[src/rtl/afe_serial_cfg.sv]
// Serial register writer for CCD analog front ends: snapshots a register bank on
// start and shifts address + data LSB-first on SDATA/SCK with active-low SL framing.
//
// state | meaning
// IDLE  | waiting for start; rejected requests pulse err
// SETUP | SL low, SCK low, first bit presented for CLK_DIV cycles
// SHIFT | one bit per 2*CLK_DIV cycles, SCK low then high
// HOLD  | SCK low, SL low, last bit held for CLK_DIV cycles
// GAP   | SL high between frames (CONTINUOUS=0 only), SL_GAP half-periods
// DONE  | one-cycle done pulse
module afe_serial_cfg #(
  parameter int CLK_DIV    = 8,
  parameter int ADDR_W     = 3,
  parameter int DATA_W     = 12,
  parameter int NUM_REGS   = 5,
  parameter int CONTINUOUS = 1,
  parameter int SL_GAP     = 2
) (
  input  logic                           sys_clk,
  input  logic                           rst,
  input  logic [NUM_REGS*DATA_W-1:0]     cfg_data,
  input  logic [ADDR_W-1:0]              start_addr,
  input  logic [$clog2(NUM_REGS+1)-1:0]  num_words,
  input  logic                           start,
  output logic                           busy,
  output logic                           done,
  output logic                           err,
  output logic                           SDATA,
  output logic                           SCK,
  output logic                           SL
);

  localparam int NW_W    = $clog2(NUM_REGS + 1);
  localparam int REG_W   = NUM_REGS * DATA_W;
  localparam int FRAME_W = ADDR_W + REG_W;
  localparam int BC_W    = $clog2(FRAME_W + 1);
  localparam int DIV_W   = $clog2(CLK_DIV);
  localparam int GAP_W   = (SL_GAP > 1) ? $clog2(SL_GAP + 1) : 1;

  typedef enum logic [2:0] {IDLE, SETUP, SHIFT, HOLD, GAP, DONE} state_t;

  state_t              state, state_nxt;
  logic [DIV_W-1:0]    div_cnt;
  logic                sck_hi;
  logic [BC_W-1:0]     bits_left;
  logic [NW_W-1:0]     words_left;
  logic [GAP_W-1:0]    gap_cnt;
  logic [FRAME_W-1:0]  sh;
  logic [REG_W-1:0]    dat;
  logic [ADDR_W-1:0]   cur_addr;

  logic                div_wrap;
  logic                bit_end;
  logic                last_bit;
  logic                more_frames;
  logic                req_ok;
  logic                accept;
  logic [31:0]         req_end;
  logic [REG_W-1:0]    cfg_sel;
  logic [BC_W-1:0]     cont_len;

  // Range check in 32 bits so start_addr+num_words cannot wrap at the top of the bank.
  assign req_end     = 32'(start_addr) + 32'(num_words);
  assign req_ok      = (num_words != '0) && (req_end <= 32'(NUM_REGS));
  assign accept      = (state == IDLE) && start && req_ok;
  assign cfg_sel     = cfg_data >> (32'(start_addr) * DATA_W);
  assign cont_len    = BC_W'(ADDR_W) + BC_W'(num_words) * BC_W'(DATA_W);
  assign div_wrap    = (div_cnt == DIV_W'(CLK_DIV - 1));
  assign bit_end     = (state == SHIFT) && div_wrap && sck_hi;
  assign last_bit    = (bits_left == BC_W'(1));
  assign more_frames = (CONTINUOUS == 0) && (words_left > NW_W'(1));

  always_ff @(posedge sys_clk or posedge rst) begin
    if (rst) state <= IDLE;
    else     state <= state_nxt;
  end

  always_comb begin
    state_nxt = state;
    busy      = 1'b0;
    done      = 1'b0;
    SL        = 1'b1;
    SCK       = 1'b0;
    SDATA     = 1'b1;
    case (state)
      IDLE: begin
        if (accept) state_nxt = SETUP;
      end
      SETUP: begin
        busy  = 1'b1;
        SL    = 1'b0;
        SDATA = sh[0];
        if (div_wrap) state_nxt = SHIFT;
      end
      SHIFT: begin
        busy  = 1'b1;
        SL    = 1'b0;
        SCK   = sck_hi;
        SDATA = sh[0];
        if (bit_end && last_bit) state_nxt = HOLD;
      end
      HOLD: begin
        busy  = 1'b1;
        SL    = 1'b0;
        SDATA = sh[0];
        if (div_wrap) state_nxt = more_frames ? GAP : DONE;
      end
      GAP: begin
        busy = 1'b1;
        if (div_wrap && gap_cnt == GAP_W'(1)) state_nxt = SETUP;
      end
      DONE: begin
        done      = 1'b1;
        state_nxt = IDLE;
      end
      default: state_nxt = IDLE;
    endcase
  end

  always_ff @(posedge sys_clk or posedge rst) begin
    if (rst) begin
      div_cnt    <= '0;
      sck_hi     <= 1'b0;
      bits_left  <= '0;
      words_left <= '0;
      gap_cnt    <= '0;
      sh         <= '0;
      dat        <= '0;
      cur_addr   <= '0;
      err        <= 1'b0;
    end else begin
      err <= (state == IDLE) && start && !req_ok;

      if (state == IDLE || state_nxt != state || div_wrap) div_cnt <= '0;
      else                                                 div_cnt <= div_cnt + DIV_W'(1);

      // Leaving SHIFT always happens at the end of a high phase, so sck_hi lands at 0.
      if (state == SHIFT) sck_hi <= div_wrap ? ~sck_hi : sck_hi;
      else                sck_hi <= 1'b0;

      if (accept) begin
        words_left <= num_words;
        cur_addr   <= start_addr + ADDR_W'(1);
        if (CONTINUOUS != 0) begin
          sh        <= {cfg_sel, start_addr};
          bits_left <= cont_len;
        end else begin
          sh        <= FRAME_W'({cfg_sel[DATA_W-1:0], start_addr});
          dat       <= cfg_sel >> DATA_W;
          bits_left <= BC_W'(ADDR_W + DATA_W);
        end
      end else if (bit_end && !last_bit) begin
        sh        <= sh >> 1;
        bits_left <= bits_left - BC_W'(1);
      end else if (state == HOLD && div_wrap && more_frames) begin
        words_left <= words_left - NW_W'(1);
        gap_cnt    <= GAP_W'(SL_GAP);
      end else if (state == GAP && div_wrap) begin
        gap_cnt <= gap_cnt - GAP_W'(1);
        if (gap_cnt == GAP_W'(1)) begin
          sh        <= FRAME_W'({dat[DATA_W-1:0], cur_addr});
          dat       <= dat >> DATA_W;
          cur_addr  <= cur_addr + ADDR_W'(1);
          bits_left <= BC_W'(ADDR_W + DATA_W);
        end
      end
    end
  end

endmodule

[config.mk]
export PLATFORM = asap7
export DESIGN_NAME = afe_serial_cfg
export DESIGN_NICKNAME = d
export VERILOG_FILES = /design/src/rtl/afe_serial_cfg.sv
export SDC_FILE = /design/constraint.sdc
export NUM_CORES = 1
export LEC_CHECK = 0
export ABC_AREA = 1
export BUFFER_PORTS_ARGS = -buffer_cell BUFx2_ASAP7_75t_R
export CORE_UTILIZATION = 35
export CORNER = TC
export CTS_BUF_LIST = BUFx16f_ASAP7_75t_R
export CTS_CLUSTER_DIAMETER = 5
export DETAILED_ROUTE_END_ITERATION = 10
export SYNTH_ARGS = -nofsm -noshare
export SYNTH_HDL_FRONTEND = slang
export SYNTH_SLANG_ARGS = --single-unit
[constraint.sdc]
# times in ps, capacitances in fF
create_clock -name sys_clk -period 407 [get_ports sys_clk]
set_clock_uncertainty 20 [all_clocks]
set_input_delay 81.4 -clock sys_clk [delete_from_list [all_inputs] [get_ports sys_clk]]
set_output_delay 81.4 -clock sys_clk [all_outputs]
set_load 1 [all_outputs]
[Word-level counts from Yosys, hierarchy flattened]
Index checks and enable logic that the tools add are counted.
Word-level totals
  bits in registers: 82
  bits of input ports: 69
Cells by class
  bitwise logic cells: 3
  multiplexer cells: 26
  $lt $le $gt $ge: 1
  add/sub/neg operators: 7
  multiply operators: 2
  reductions and logical operators: 25
  equal/unequal tests: 11
  shifts and indexed selects: 1
Operator list (count)
  2-to-1 mux 63 bit: 4
  >> shifter 60 x 7 -> 60 bit: 1
  2-to-1 mux 3 bit: 10
  2-to-1 mux 6 bit: 4
  case mux 3 bit (5 select lines): 1
  logical AND 1 bit: 10
  adder 3 x 1 -> 3 bit, second input constant: 3
  equality test 3 bit, second input constant: 3
  nonzero test 3 bit: 3
  2-to-1 mux 1 bit: 7
  adder 2 x 6 -> 6 bit, first input constant: 1
  equality test 3 x 2 -> 1 bit, second input constant: 2
  equality test 6 x 1 -> 1 bit, second input constant: 1
  AND reduction 3 bit: 2
  subtractor 6 x 1 -> 6 bit, second input constant: 1
  multiplier 3 x 2 -> 5 bit, second input constant: 1
  adder 3 x 3 -> 4 bit: 1
  <= comparator 4 x 3 -> 1 bit, second input constant: 1
  multiplier 3 x 2 -> 4 bit, second input constant: 1
  inequality test 2 bit, second input constant: 2
  nonzero test 2 bit: 2
  OR reduction 4 bit: 1
  equality test 3 x 1 -> 1 bit, second input constant: 1
  logical NOT 3 bit: 1
  other kinds (8): 12

[Depth between registers and ports, before layout]
Gate-level depths: netlist of the first run.
  word-level depth: 10
  gate-level depth with buffers: 13
  mapped depth without buffers: 11

[Least setup slack after synthesis of the first run]
OpenSTA, ideal clock, no wires.
  path type: input to register
  from: input num_words[2]
  to: register sh[17]
  stages: 13
  setup slack: 19.5 ps
  data arrival time: 338.9 ps
  required time: 358.5 ps
  buffers on the path: 2
  cells stage by stage: BUFx3 > INVx3 > NAND2x2 > OAI21x1 > NAND2x1 > NOR2x2 > NAND2x2 > NAND2x2 > NOR2x2 > INVx3 > BUFx6f > OA21x2 > OAI21x1
On the way
  word-level cells in the longest chain between the ends: 6
Ends and longest elaborated chain
  start, declared: line 23  | input logic [$clog2(NUM_REGS+1)-1:0] num_words,
  adder 3 x 3 -> 4 bit: line 63  | assign req_end = 32'(start_addr) + 32'(num_words);
  <= comparator 4 x 3 -> 1 bit: line 64  | assign req_ok = (num_words != '0) && (req_end <= 32'(NUM_REGS));
  logical AND 1 bit *: line 64
  logical AND 1 bit *: line 65  | assign accept = (state == IDLE) && start && req_ok;
  nonzero test 3 bit (no line)
  AND reduction 2 bit (no line)
  end signal, assigned: line 145  | sh <= {cfg_sel, start_addr};
  end signal, assigned: line 148  | sh <= FRAME_W'({cfg_sel[DATA_W-1:0], start_addr});
  end signal, assigned: line 153  | sh <= sh >> 1;
  end, declared: line 48  | logic [FRAME_W-1:0] sh;
Every way passes the cells marked *; elsewhere a longest branch is shown, timed or not.
A chain may end at the register's enable or synchronous reset.

[Worst setup path after layout of the first run]
  from: register state[1]
  to: register sh[30]
On the way
  word-level cells in the longest chain between the ends: 6
Ends and longest elaborated chain
  start, declared: line 42  | state_t state, state_nxt;
  start signal, assigned: line 75  | else state <= state_nxt;
  equality test 3 x 2 -> 1 bit: line 69  | assign bit_end = (state == SHIFT) && div_wrap && sck_hi;
  logical AND 1 bit (2 in series): line 69
  logical AND 1 bit: line 152  | end else if (bit_end && !last_bit) begin
  nonzero test 3 bit (no line) or 2-to-1 mux 63 bit (tied branches)
  AND reduction 2 bit (no line) or 2-to-1 mux 63 bit (tied branches)
  end signal, assigned: line 148
  end signal, assigned: line 153
  end signal, assigned: line 161  | sh <= FRAME_W'({dat[DATA_W-1:0], cur_addr});
Several ways; a longest one is shown, not always the timed one.

==> impl_results.rst, run 1 <==
.. list-table::
   :header-rows: 1

   * - Metric
     - Value
   * - Result of the run
     - complete, no violations
   * - Number of maximum-capacitance constraint violations
     - 0
   * - Die ar.
     - 378 um^2
   * - Worst VDD drop
     - 2.54 mV
   * - Final net count
     - 1142
   * - Worst Setup End Kind
     - flop
   * - Pin count of the biggest net entering global routing
     - 44
   * - Instance area after placement
     - 121 um^2
   * - I/O Pins
     - 75
   * - Total clock sinks
     - 82
   * - Non-filler cells, final
     - 1206
   * - Commonest non-fill, non-tap cell in the layout
     - NOR2x1
   * - Post-route antenna net violation count
     - 0
   * - Number of buffer and inverter stages on the critical path
     - 2
   * - R2R cell count
     - 9
   * - Clock Tree Root
     - BUFx16f
   * - Routed wire per std cell
     - 2.11 um
   * - Clk Latency, worst-skew pair
     - 49 ps
   * - Portion of the clock cycle consumed by the worst path in the final layout
     - 0.919
   * - Worst Hold End
     - sh[2]$_DFFE_PP0P_
   * - Critical register-to-register path startpoint
     - state[1]$_DFF_PP0_
   * - Top library cells by usage in the layout, fill and taps aside
     - NOR2x1 (122), NAND2x1 (106), AO21x1 (100)
   * - WP data arrival
     - 384 ps
   * - Number of flip-flops and latches in the synthesized netlist
     - 82
   * - CTS resizes
     - 0
   * - Top achievable clock speed
     - 2670 MHz
   * - Warning count from the yosys run
     - 1
   * - Post-route worst hold slack
     - 36.5 ps
   * - Synth-to-layout area growth
     - 17.2%
   * - Area of the mapped netlist
     - 107 um^2
   * - DR vias/cell
     - 6.81
   * - TritonCTS clock tree
     - done
   * - Register-to-register setup slack
     - 33 ps
   * - Classification of the worst-slack hold path
     - flop to flop
   * - Power per Cell Area
     - 4880 nW/um^2
   * - Crit path max-delay cell type
     - DFFASRHQNx1
   * - Setup fix buffers added after clock tree synthesis
     - 0
   * - Setup violations, final
     - 0
   * - Maximum fanout encountered on the critical timing path
     - 10
   * - Num CTS Buffers
     - 9
   * - Leakage power total
     - 103 nW
   * - Buffers from clock root to sink, at most
     - 2
   * - Die outline height
     - 19.4 um
   * - Placeable core area
     - 300 um^2
   * - Unrepaired setup endpoints after global routing
     - false
   * - Via count of the first global-routing pass
     - 7503
   * - Number of violations reported at the end of detailed-routing iteration 0
     - 145
   * - Number of inserted diodes
     - 0
   * - Post-detailed-placement half-perimeter wirelength
     - 2.04 mm
   * - Critical-path cell list
     - AND2x2 > AND3x1 > INVx2 > NOR2x2 > NAND2x2 > BUFx6f > AO21x1 > NAND2x1 > AO21x1
   * - Launching element type of the critical path
     - flop
   * - Synthesized instance count
     - 900
   * - Sequential fraction of the synthesis area
     - 0.292
   * - H-tree Lvls
     - 3
   * - Max Slew Vio Count
     - 0
   * - Final critical path time including I/O delays and setup
     - 374 ps
   * - Placed cells
     - 1190
   * - Overall routing resource usage
     - 0.0822
   * - Critical path required time
     - 417 ps
   * - Starting density of the core
     - 0.355
   * - GP Congestion
     - 0.577
   * - Clock-pin slew of the registers on the worst-case setup and hold paths
     - 13 ps
   * - Max-slew headroom at the worst pin
     - 0.644
   * - Start point of the worst min-delay path
     - sh[2]$_DFFE_PP0P_
   * - Post-route cell area
     - 125 um^2
   * - Total wire length after detailed routing
     - 2.54 mm
   * - Quantity of I/O buffers inserted on ports
     - 74
   * - Number of unique standard cell types used by synthesis
     - 36
   * - Largest delay contributor family on the critical path
     - simple AND/OR/NAND/NOR gates
   * - Count of hold-fix buffers inserted at cts
     - 0
   * - Worst hold path depth
     - 1
   * - Slew at the pin with the worst max-slew slack
     - 114 ps
   * - Fraction of final layout cells sized beyond drive strength 1
     - 0.275
   * - DRC violations left
     - 0
   * - Synthesized area per cell
     - 0.118 um^2
   * - Post-Route Utilization
     - 0.415
   * - Number of hold violations in the final report
     - 0
   * - R2r endpoint
     - sh[30]$_DFFE_PP0P_
   * - Total via count in the routed design
     - 8214
   * - Wire length of the first global-routing pass
     - 3.97 mm
   * - Number of standard-cell rows in the floorplan
     - 64
   * - Setup tns final
     - 0 ps
   * - Horiz. Die Dim
     - 19.4 um
   * - CP dominant cell by count
     - AO21x1
   * - Kind of critical path
     - flop to flop
   * - Total congestion overflow
     - 0
   * - Max incr delay on CP
     - 67 ps
   * - Initial DRT Pass Iterations
     - 4
worst reg2reg max path, stage delays in order, from the launching register on:
cell	delay (ps)
DFFASRHQNx1	67
AND2x2	31
AND3x1	57
INVx2	41
NOR2x2	23
NAND2x2	25
BUFx6f	33
AO21x1	29
NAND2x1	12
AO21x1	17
area by class of cell:
cell class	count	area [um^2]
timing repair buffer	136	11.9
multi-input combinational	664	66.5
tap	128	3.73
tie	82	3.59
fill	1587	176
clock inverter	7	0.671
inverter	98	4.49
sequential	82	31.1
clock buffer	9	2.89
sequential cells by signal, summed over array words and instances (netlist names):
signal and count:
state 3, cur_addr 3, sh 63, bits_left 6, err 1, gap_cnt 2
div_cnt 3, sck_hi 1
how the worst max path moves through the flow:
| stage | startpoint | slack (ps) | endpoint | cells after the start |
|---|---|---|---|---|
| global route | state[1]$_DFF_PP0_ | 17 | sh[30]$_DFFE_PP0P_ | 9 |
| detailed placement | state[1]$_DFF_PP0_ | 8 | sh[15]$_DFFE_PP0P_ | 9 |
| CTS | state[1]$_DFF_PP0_ | 12 | sh[21]$_DFFE_PP0P_ | 10 |
| finish | state[1]$_DFF_PP0_ | 33 | sh[30]$_DFFE_PP0P_ | 9 |
| global placement | state[1]$_DFF_PP0_ | 10 | sh[15]$_DFFE_PP0P_ | 9 |
| floorplan | num_words[2] | 20 | sh[17]$_DFFE_PP0P_ | 13 |
where the power goes:
| part | switching (mW) | internal, mW |
|---|---|---|
| Combinational | 0.113 | 0.0748 |
| Sequential | 0 | 0.146 |
| Clock | 0.114 | 0.161 |
| Total | 0.226 | 0.383 |
routing by layer:
| metal | track usage | wire length [um] |
|---|---|---|
| M3 | 0.167 | 1260 |
| M7 | 0 | 0 |
| M4 | 0.0183 | 206 |
| M6 | 0 | 0 |
| M5 | 0.0211 | 68 |
| M2 | 0.193 | 1000 |
per-stage QoR:
| stage | setup WS, ps | total power, mW |
|---|---|---|
| 4_1_cts | 11.6 | 0.610 |
| 2_1_floorplan | 19.5 | 0.290 |
| 6_report | 32.8 | 0.609 |
| 3_3_place_gp | 9.93 | 0.337 |
| 5_1_grt | 17.2 | 0.627 |
| 3_5_place_dp | 8.39 | 0.336 |
kinds of logic (layout without fill, tap and decap cells):
group	count (synthesis)	in the layout	share of synthesized area
DFF	82	82	0.292
xor gates and xnor gates	7	7	0.0105
and+or+nand+nor	376	376	0.325
other	1	82	0.000411
AOI/OAI and AO/OA	281	281	0.288
buffers and inverters	153	250	0.0842
synth_stat cells:
cell type / n / area, um^2
NOR2x1: 123 / 10.8
DFFASRHQNx1: 82 / 31.1
AND4x1: 2 / 0.204
OAI22x1: 7 / 1.02
AO21x1: 100 / 8.75
AND3x1: 8 / 0.700
INVx2: 6 / 0.350
AND2x2: 73 / 6.39
AO22x1: 5 / 0.656
BUFx2: 35 / 2.55
NAND2x1: 106 / 9.27
AOI211x1: 5 / 0.875
OR2x2: 2 / 0.175
NOR3x1: 3 / 0.481
BUFx3: 15 / 1.31
AOI22x1: 25 / 3.65
BUFx6f: 2 / 0.292
XOR2x2: 5 / 0.802
XNOR2x2: 2 / 0.321
INVx3: 3 / 0.219
INVx1: 89 / 3.89
NAND2x2: 5 / 0.729
OA22x2: 1 / 0.146
OA211x2: 2 / 0.233
OR3x1: 35 / 3.06
NAND3x1: 12 / 1.92
AND3x2: 1 / 0.102
BUFx4f: 3 / 0.350
OA21x2: 36 / 3.67
OR4x1: 1 / 0.102
OAI21x1: 50 / 5.83
AO221x1: 2 / 0.292
NOR2x2: 4 / 0.583
AOI21x1: 48 / 5.60
TIEHIx1: 1 / 0.0437
OR3x2: 1 / 0.102
(Power assumes the default switching activity.)
==> run 2, diff against run 1 <==
--- a/config.mk
+++ b/config.mk
@@ -12,6 +12,7 @@
 export CTS_BUF_LIST = BUFx16f_ASAP7_75t_R
 export CTS_CLUSTER_DIAMETER = 5
 export DETAILED_ROUTE_END_ITERATION = 10
+export MAX_ROUTING_LAYER = M5
 export SYNTH_ARGS = -nofsm -noshare
 export SYNTH_HDL_FRONTEND = slang
 export SYNTH_SLANG_ARGS = --single-unit
==> run 2 against run 1 <==
Net effect:
- via count shrank 0.21%
- critical path depth unchanged
- flip-flop and latch count is the same
- cell area up 0.15%
- die area unchanged
- non-clock buffer count is the same
- combinational power about the same
- routed wire length fell by 0.16%
- setup slack got worse by 9.5 ps
- core utilization grew 0.063 points
- maximum frequency decreased by 2.5%
- highest routed layer unchanged
==> impl_results.rst, run 2 (synthesis gave the netlist of run 1 again) <==
.. list-table::
   :header-rows: 1

   * - Metric
     - Value
   * - Result of the run
     - complete, no violations
   * - Registers with the highest flip-flop counts
     - sh (63), bits_left (6)
   * - Number of inserted diodes
     - 0 (unchanged)
   * - Clock Tree Root
     - BUFx16f
   * - Total via count in the routed design
     - 8197 (-0.21%)
   * - Post-route antenna net violation count
     - 0 (unchanged)
   * - Total wire length after detailed routing
     - 2.54 mm (-0.16%)
   * - Die ar.
     - 378 um^2 (unchanged)
   * - Power per Cell Area
     - 4870 nW/um^2 (-0.23%)
   * - Post-detailed-placement half-perimeter wirelength
     - 2.05 mm (about the same)
   * - Top library cells by usage in the layout, fill and taps aside
     - NOR2x1 (122), NAND2x1 (106), AO21x1 (100)
   * - Slew at the pin with the worst max-slew slack
     - 112 ps (-2.03 ps)
   * - Startpoint of the worst setup timing path
     - state[0]$_DFF_PP0_
   * - M4 layer wire length in the routed design
     - 156 um (-24%)
   * - Fraction of final layout cells sized beyond drive strength 1
     - 0.275 (unchanged)
   * - Clk Latency, worst-skew pair
     - 49 ps (about the same)
   * - Biggest register
     - sh
   * - Kind of critical path
     - flop to flop
   * - Number of violations reported at the end of detailed-routing iteration 0
     - 231 (+59%)
   * - Layout fillers
     - 1578 (-0.57%)
   * - Register area
     - 31.1 um^2 (unchanged)
   * - Via count of the first global-routing pass
     - 7428 (-1.0%)
   * - Maximum fanout encountered on the critical timing path
     - 10 (unchanged)
   * - Final critical path time including I/O delays and setup
     - 384 ps (+9.51 ps)
   * - Synth-to-layout area growth
     - 17.3%
   * - Initial DRT Pass Iterations
     - 4 (unchanged)
   * - GP Congestion
     - 0.643 (+11%)
   * - Setup fix buffers added after clock tree synthesis
     - 0 (unchanged)
   * - Number of hold violations in the final report
     - 0 (unchanged)
   * - WL M2
     - 1.06 mm (+6.1%)
   * - Launching element type of the critical path
     - flop
   * - Register-to-register setup slack
     - 23 ps (-10 ps)
   * - DR vias/cell
     - 6.80 (-0.21%)
   * - Horiz. Die Dim
     - 19.4 um (unchanged)
   * - TritonCTS clock tree
     - done
   * - Classification of the worst-slack hold path
     - input port to asynchronous set/reset pin
   * - Final net count
     - 1142 (unchanged)
   * - Post-route worst hold slack
     - 36.6 ps (+0.0970 ps)
   * - Placeable core area
     - 300 um^2 (unchanged)
   * - Leakage power total
     - 103 nW (about the same)
   * - Portion of the clock cycle consumed by the worst path in the final layout
     - 0.943 (+0.0234)
   * - Critical path required time
     - 417 ps (about the same)
   * - Multi-input logic area
     - 66.5 um^2 (unchanged)
   * - Critical register-to-register path startpoint
     - state[0]$_DFF_PP0_
   * - Max-slew headroom at the worst pin
     - 0.650 (+0.00635)
   * - Buffers from clock root to sink, at most
     - 2 (unchanged)
   * - Starting density of the core
     - 0.355 (unchanged)
   * - Number of maximum-capacitance constraint violations
     - 0 (unchanged)
   * - Commonest non-fill, non-tap cell in the layout
     - NOR2x1
   * - H-tree Lvls
     - 3 (unchanged)
   * - Top achievable clock speed
     - 2610 MHz (-2.5%)
   * - Setup violations, final
     - 0 (unchanged)
   * - Num CTS Buffers
     - 9 (unchanged)
   * - Unrepaired setup endpoints after global routing
     - false
   * - Worst VDD drop
     - 2.65 mV (+4.3%)
   * - Routed wire per std cell
     - 2.10 um (-0.16%)
   * - Overall routing resource usage
     - 0.107 (+0.0251)
   * - WP data arrival
     - 393 ps (+9 ps)
   * - Die outline height
     - 19.4 um (unchanged)
   * - Detailed-routed wire length on M3
     - 1.25 mm (-0.71%)
   * - Largest register FFs
     - 63 (unchanged)
   * - Pin count of the biggest net entering global routing
     - 44 (unchanged)
   * - Number of standard-cell rows in the floorplan
     - 64 (unchanged)
   * - Max Slew Vio Count
     - 0 (unchanged)
   * - Wire length of the first global-routing pass
     - 3.97 mm (about the same)
   * - I/O Pins
     - 75 (unchanged)
   * - Total clock sinks
     - 82 (unchanged)
   * - Quantity of I/O buffers inserted on ports
     - 74 (unchanged)
   * - Clock-pin slew of the registers on the worst-case setup and hold paths
     - 13 ps (about the same)
   * - Worst Setup End Kind
     - flop
   * - Total congestion overflow
     - 0 (unchanged)
   * - DRC violations left
     - 0 (unchanged)
   * - Setup tns final
     - 0 ps (unchanged)
[run 2: cell count changes in the layout (fill, tap and decap cells not counted), sizes merged]
| cell | before | now |
|---|---|---|
| INV | 105 | 104 |
| CKINVDC | 0 | 1 |
[run 2: timing repair]
item / in CTS / in global routing
endpoints found under the setup margin: 0 / 3
gates resized for setup: 0 / 1
hold buffers: 0 / 0
[run 2: report_power, final]
part	total, mW	internal, mW	switching [mW]
combinational	0.188	0.0748	0.113
clock	0.274	0.161	0.113
sequential	0.146	0.146	0
total	0.608	0.382	0.226
[run 2: layout make-up]
class | instances | share of cell area
tie | 82 | 0.0287
sequential | 82 | 0.249
tap | 128 | 0.0299
inverter | 98 | 0.0359
timing repair buffer | 136 | 0.0949
clock buffer | 9 | 0.0231
multi-input combinational | 664 | 0.532
clock inverter | 7 | 0.00688
[run 2: worst paths after layout]
check	endpoint	cells past startpoint
max	sh[30]$_DFFE_PP0P_	9
min	sh[9]$_DFFE_PP0P_	2
max reg2reg	sh[30]$_DFFE_PP0P_	9
min reg2reg	sh[37]$_DFFE_PP0P_	1
max in group asynchronous	sh[32]$_DFFE_PP0P_	3
min in group sys_clk	sh[37]$_DFFE_PP0P_	1
[run 2: through the flow]
stage               instances  setup slack (ps)  power, mW   util  instance area, um^2
floorplan                 981              19.5      0.290      -                  110
global placement         1190              10.1      0.337  0.403                  121
detailed placement       1190              8.99      0.337  0.403                  121
CTS                      1206              13.1      0.611  0.416                  125
global route             1206              14.9      0.628  0.416                  125
finish                   1206              23.3      0.608  0.416                  125
[run 2: worst max-delay path, cell delays in order, from the launching register on]
cell         delay [ps]
DFFASRHQNx1          68
AND2x2               33
AND3x1               58
INVx2                39
NOR2x2               23
NAND2x2              25
BUFx6f               32
AO21x1               29
NAND2x1              12
AO21x1               16
[run 2: per-layer routing]
layer,part of all wire,global-route usage
M2,0.42,0.203
M3,0.49,0.165
M4,0.062,0.0140
M5,0.024,0.0186
M6,0,-
M7,0,-
==> run 3, diff against run 2 <==
--- a/config.mk
+++ b/config.mk
@@ -5,8 +5,9 @@
 export SDC_FILE = /design/constraint.sdc
 export NUM_CORES = 1
 export LEC_CHECK = 0
-export ABC_AREA = 1
+export ABC_AREA = 0
 export BUFFER_PORTS_ARGS = -buffer_cell BUFx2_ASAP7_75t_R
+export CORE_MARGIN = 1
 export CORE_UTILIZATION = 35
 export CORNER = TC
 export CTS_BUF_LIST = BUFx16f_ASAP7_75t_R
==> run 3 against run 2 <==
Net effect:
- hold slack better by 3.9 ps
- the run now ends with negative setup slack unresolved
- cell count is 13% lower
- largest cell class unchanged
- largest power group is now combinational logic
- critical path type is now input port to flop
- sequential share of layout area grew 2.4 points
==> impl_results.rst, run 3 <==
.. list-table::
   :header-rows: 1

   * - Metric
     - Value
   * - Maximum fanout encountered on the critical timing path
     - 104 (+94)
   * - WP data arrival
     - 438 ps (+45 ps)
   * - Share of flip-flops with an asynchronous set or reset after synthesis
     - 1.00 (unchanged)
   * - Clk Latency, worst-skew pair
     - 51 ps (+2 ps)
   * - Quantity of I/O buffers inserted on ports
     - 74 (unchanged)
   * - Fraction of final layout cells sized beyond drive strength 1
     - 0.424 (+0.149)
   * - Critical path required time
     - 430 ps (+14 ps)
   * - Synthesized area per cell
     - 0.125 um^2 (+5.6%)
   * - Top achievable clock speed
     - 2410 MHz (-7.5%)
   * - Result of the run
     - finished with violations
   * - Placeable core area
     - 276 um^2 (-8.2%)
   * - Max-slew headroom at the worst pin
     - 0.416 (-0.235)
   * - Logic pwr share
     - 0.405 (+0.096)
   * - Total clock sinks
     - 82 (unchanged)
   * - Setup violations, final
     - 6 (+6)
   * - Overall routing resource usage
     - 0.123 (+0.0160)
   * - Die outline height
     - 18.8 um (-3.3%)
   * - Largest register FFs
     - 63 (unchanged)
   * - Number of unique standard cell types used by synthesis
     - 39 (+8.3%)
   * - Number of hold violations in the final report
     - 0 (unchanged)
   * - Clock Tree Root
     - BUFx16f
   * - Number of standard-cell rows in the floorplan
     - 61 (-4.7%)
   * - Post-route antenna net violation count
     - 0 (unchanged)
   * - Kind of critical path
     - input port to flop
   * - Classification of the worst-slack hold path
     - flop to flop
   * - Biggest register
     - sh
   * - Count of hold-fix buffers inserted at cts
     - 0 (unchanged)
   * - Total congestion overflow
     - 0 (unchanged)
   * - Top library cells by usage in the layout, fill and taps aside
     - OA211x2 (98), AO21x1 (96), DFFASRHQNx1 (82), TIEHIx1 (82), INVx1 (81)
   * - Area of the mapped netlist
     - 98.9 um^2 (-7.2%)
   * - Starting density of the core
     - 0.359 (+0.00418)
   * - Detailed-routed wire length on M3
     - 1.33 mm (+6.1%)
   * - Total wire length after detailed routing
     - 2.75 mm (+8.6%)
   * - Number of inserted diodes
     - 0 (unchanged)
   * - Wire length of the first global-routing pass
     - 4.17 mm (+4.9%)
   * - NetSw
     - 367 uW (+62%)
   * - Cell internal pwr
     - 739 uW (+93%)
   * - Worst VDD drop
     - 3.85 mV (+45%)
   * - Number of flip-flops and latches in the synthesized netlist
     - 82 (unchanged)
   * - CTS resizes
     - 0 (unchanged)
   * - Routed wire per std cell
     - 2.62 um (+25%)
   * - Final net count
     - 991 (-13%)
   * - Total via count in the routed design
     - 8584 (+4.7%)
   * - DRC violations left
     - 0 (unchanged)
   * - Total power of the final layout
     - 1.11 mW (+82%)
   * - GP Congestion
     - 0.685 (+6.7%)
   * - Switching part of the total power
     - 0.332 (-0.0401)
   * - Final critical path time including I/O delays and setup
     - 415 ps (+31.3 ps)
   * - Worst Setup End Kind
     - flop
   * - Buffers from clock root to sink, at most
     - 2 (unchanged)
   * - Unrepaired setup endpoints after global routing
     - false
   * - Failing checks
     - negative setup slack
   * - M4 layer wire length in the routed design
     - 236 um (+51%)
   * - TritonCTS clock tree
     - done
   * - Commonest non-fill, non-tap cell in the layout
     - OA211x2
   * - Num CTS Buffers
     - 9 (unchanged)
   * - Fraction of synthesized cell area taken by the top area cell type
     - 0.314 (+0.0225)
   * - WL M2
     - 1.11 mm (+3.9%)
   * - Dominant cell by count in the synthesized netlist
     - OA211x2
   * - Portion of the clock cycle consumed by the worst path in the final layout
     - 1.02 (+0.0768)
   * - Synthesized instance count
     - 791 (-12%)
   * - Max Slew Vio Count
     - 0 (unchanged)
   * - Part of the total power dissipated in the clock network
     - 0.249 (-0.202)
   * - Power per Cell Area
     - 9700 nW/um^2 (+99%)
   * - Worst Setup Slack, final
     - -8.01 ps (-31.3 ps)
   * - Leakage power total
     - 84.2 nW (-18%)
   * - Top flip-flop cell by instance count after synthesis
     - DFFASRHQNx1
   * - H-tree Lvls
     - 3 (unchanged)
   * - Clock-pin slew of the registers on the worst-case setup and hold paths
     - 13 ps (about the same)
   * - Number of maximum-capacitance constraint violations
     - 0 (unchanged)
   * - Horiz. Die Dim
     - 18.8 um (-3.3%)
   * - Sequential fraction of the synthesis area
     - 0.314 (+0.0225)
   * - Top cells by instance count after synthesis
     - OA211x2 (98), AO21x1 (96), INVx1 (83)
   * - Top cell type by total area after synthesis
     - DFFASRHQNx1
   * - Synth-to-layout area growth
     - 15.3%
   * - Launching element type of the critical path
     - input port
   * - Number of violations reported at the end of detailed-routing iteration 0
     - 314 (+36%)
   * - Pin count of the biggest net entering global routing
     - 105 (+140%)
   * - Setup fix buffers added after clock tree synthesis
     - 0 (unchanged)
   * - Highest Signal Layer
     - M5
   * - Initial DRT Pass Iterations
     - 6 (+2)
   * - Post-detailed-placement half-perimeter wirelength
     - 2.07 mm (+1.4%)
   * - Slew at the pin with the worst max-slew slack
     - 187 ps (+75.1 ps)
   * - Post-route worst hold slack
     - 40.6 ps (+3.91 ps)
   * - I/O Pins
     - 75 (unchanged)
   * - Registers with the highest flip-flop counts
     - sh (63), bits_left (6)
   * - DR vias/cell
     - 8.18 (+20%)
   * - Via count of the first global-routing pass
     - 7500 (+0.97%)
   * - Die ar.
     - 354 um^2 (-6.4%)
   * - Leading cell types by total area after synthesis
     - DFFASRHQNx1 (31%), OA211x2 (12%), AO21x1 (8.5%), OR2x2 (7.1%), BUFx2 (5.2%)
   * - Warning count from the yosys run
     - 1 (unchanged)
   * - Relative contribution of sequential cells to total power
     - 0.347 (+0.106)
run 3: cell count changes in the layout (fill, tap and decap cells not counted), moves of 25 or more:
cell,change
OR3x1,-25
OR2x2,+78
OA211x2,+96
OAI21x1,-46
AO221x1,+26
AOI21x1,-42
AO32x1,+30
AND2x2,-52
NAND2x1,-90
NOR2x1,-110
run 3: final timing paths:
path / start / to / slack, ps / cells past startpoint
max in group asynchronous: rst / cur_addr[0]$_DFFE_PP0P_ / 222 / 3
min reg2reg: bits_left[3]$_DFFE_PP0P_ / bits_left[3]$_DFFE_PP0P_ / 41 / 1
min: bits_left[3]$_DFFE_PP0P_ / bits_left[3]$_DFFE_PP0P_ / 41 / 1
min in group asynchronous: rst / sh[26]$_DFFE_PP0P_ / 41 / 2
max reg2reg: div_cnt[2]$_DFF_PP0_ / sh[59]$_DFFE_PP0P_ / 21 / 6
max: start_addr[1] / sh[5]$_DFFE_PP0P_ / -8 / 8
run 3: cells by family (layout without fill, tap and decap cells):
logic type      Yosys count  count (layout)  share of synthesized area
simple gates            204             204                      0.188
xor+xnor                  8               8                     0.0130
compound gates          339             339                      0.391
buf+inv                 157             212                     0.0941
flops                    82              82                      0.314
other cells               1              82                   0.000442
run 3: power by group through the flow:
stage / sequential (mW) / clock (mW) / combinational (mW)
5_1_grt: 0.389 / 0.284 / 0.469
2_1_floorplan: 0.387 / 0 / 0.362
3_5_place_dp: 0.387 / 0 / 0.444
4_1_cts: 0.384 / 0.278 / 0.445
6_report: 0.383 / 0.275 / 0.447
3_3_place_gp: 0.387 / 0 / 0.443
run 3: worst max-delay path, cell delays in order:
cell and delay [ps]:
BUFx2 31, INVx2 29, BUFx24 38, OA211x2 61
OR4x1 37, OA211x2 36, AO21x1 23, AO222x2 41
run 3: per-stage QoR:
stage               setup TNS [ps]  worst slack (ps)  cell area, um^2  utilization  instances
global placement                 0              11.4              110        0.401       1033
finish                       -32.2             -8.01              114        0.413       1049
global route                     0              13.8              114        0.413       1049
floorplan                        0              40.7              102            -        872
detailed placement               0              7.56              110        0.401       1033
CTS                              0              26.5              114        0.413       1049
run 3: cell type report:
type	instances	area, um^2
multi-input cells	551	58.5
clock inverters	7	0.671
well taps	122	3.56
clock buffers	9	2.89
flip-flops and latches	82	31.1
inverters	83	3.66
fillers	1405	162
repair buffers	113	10.1
tie cells	82	3.59
run 3: per-layer routing:
layer,vias up,track usage
M1,3121,-
M2,4825,0.236
M3,568,0.186
M4,70,0.0155
M5,0,0.0241
M6,0,-
M7,-,-
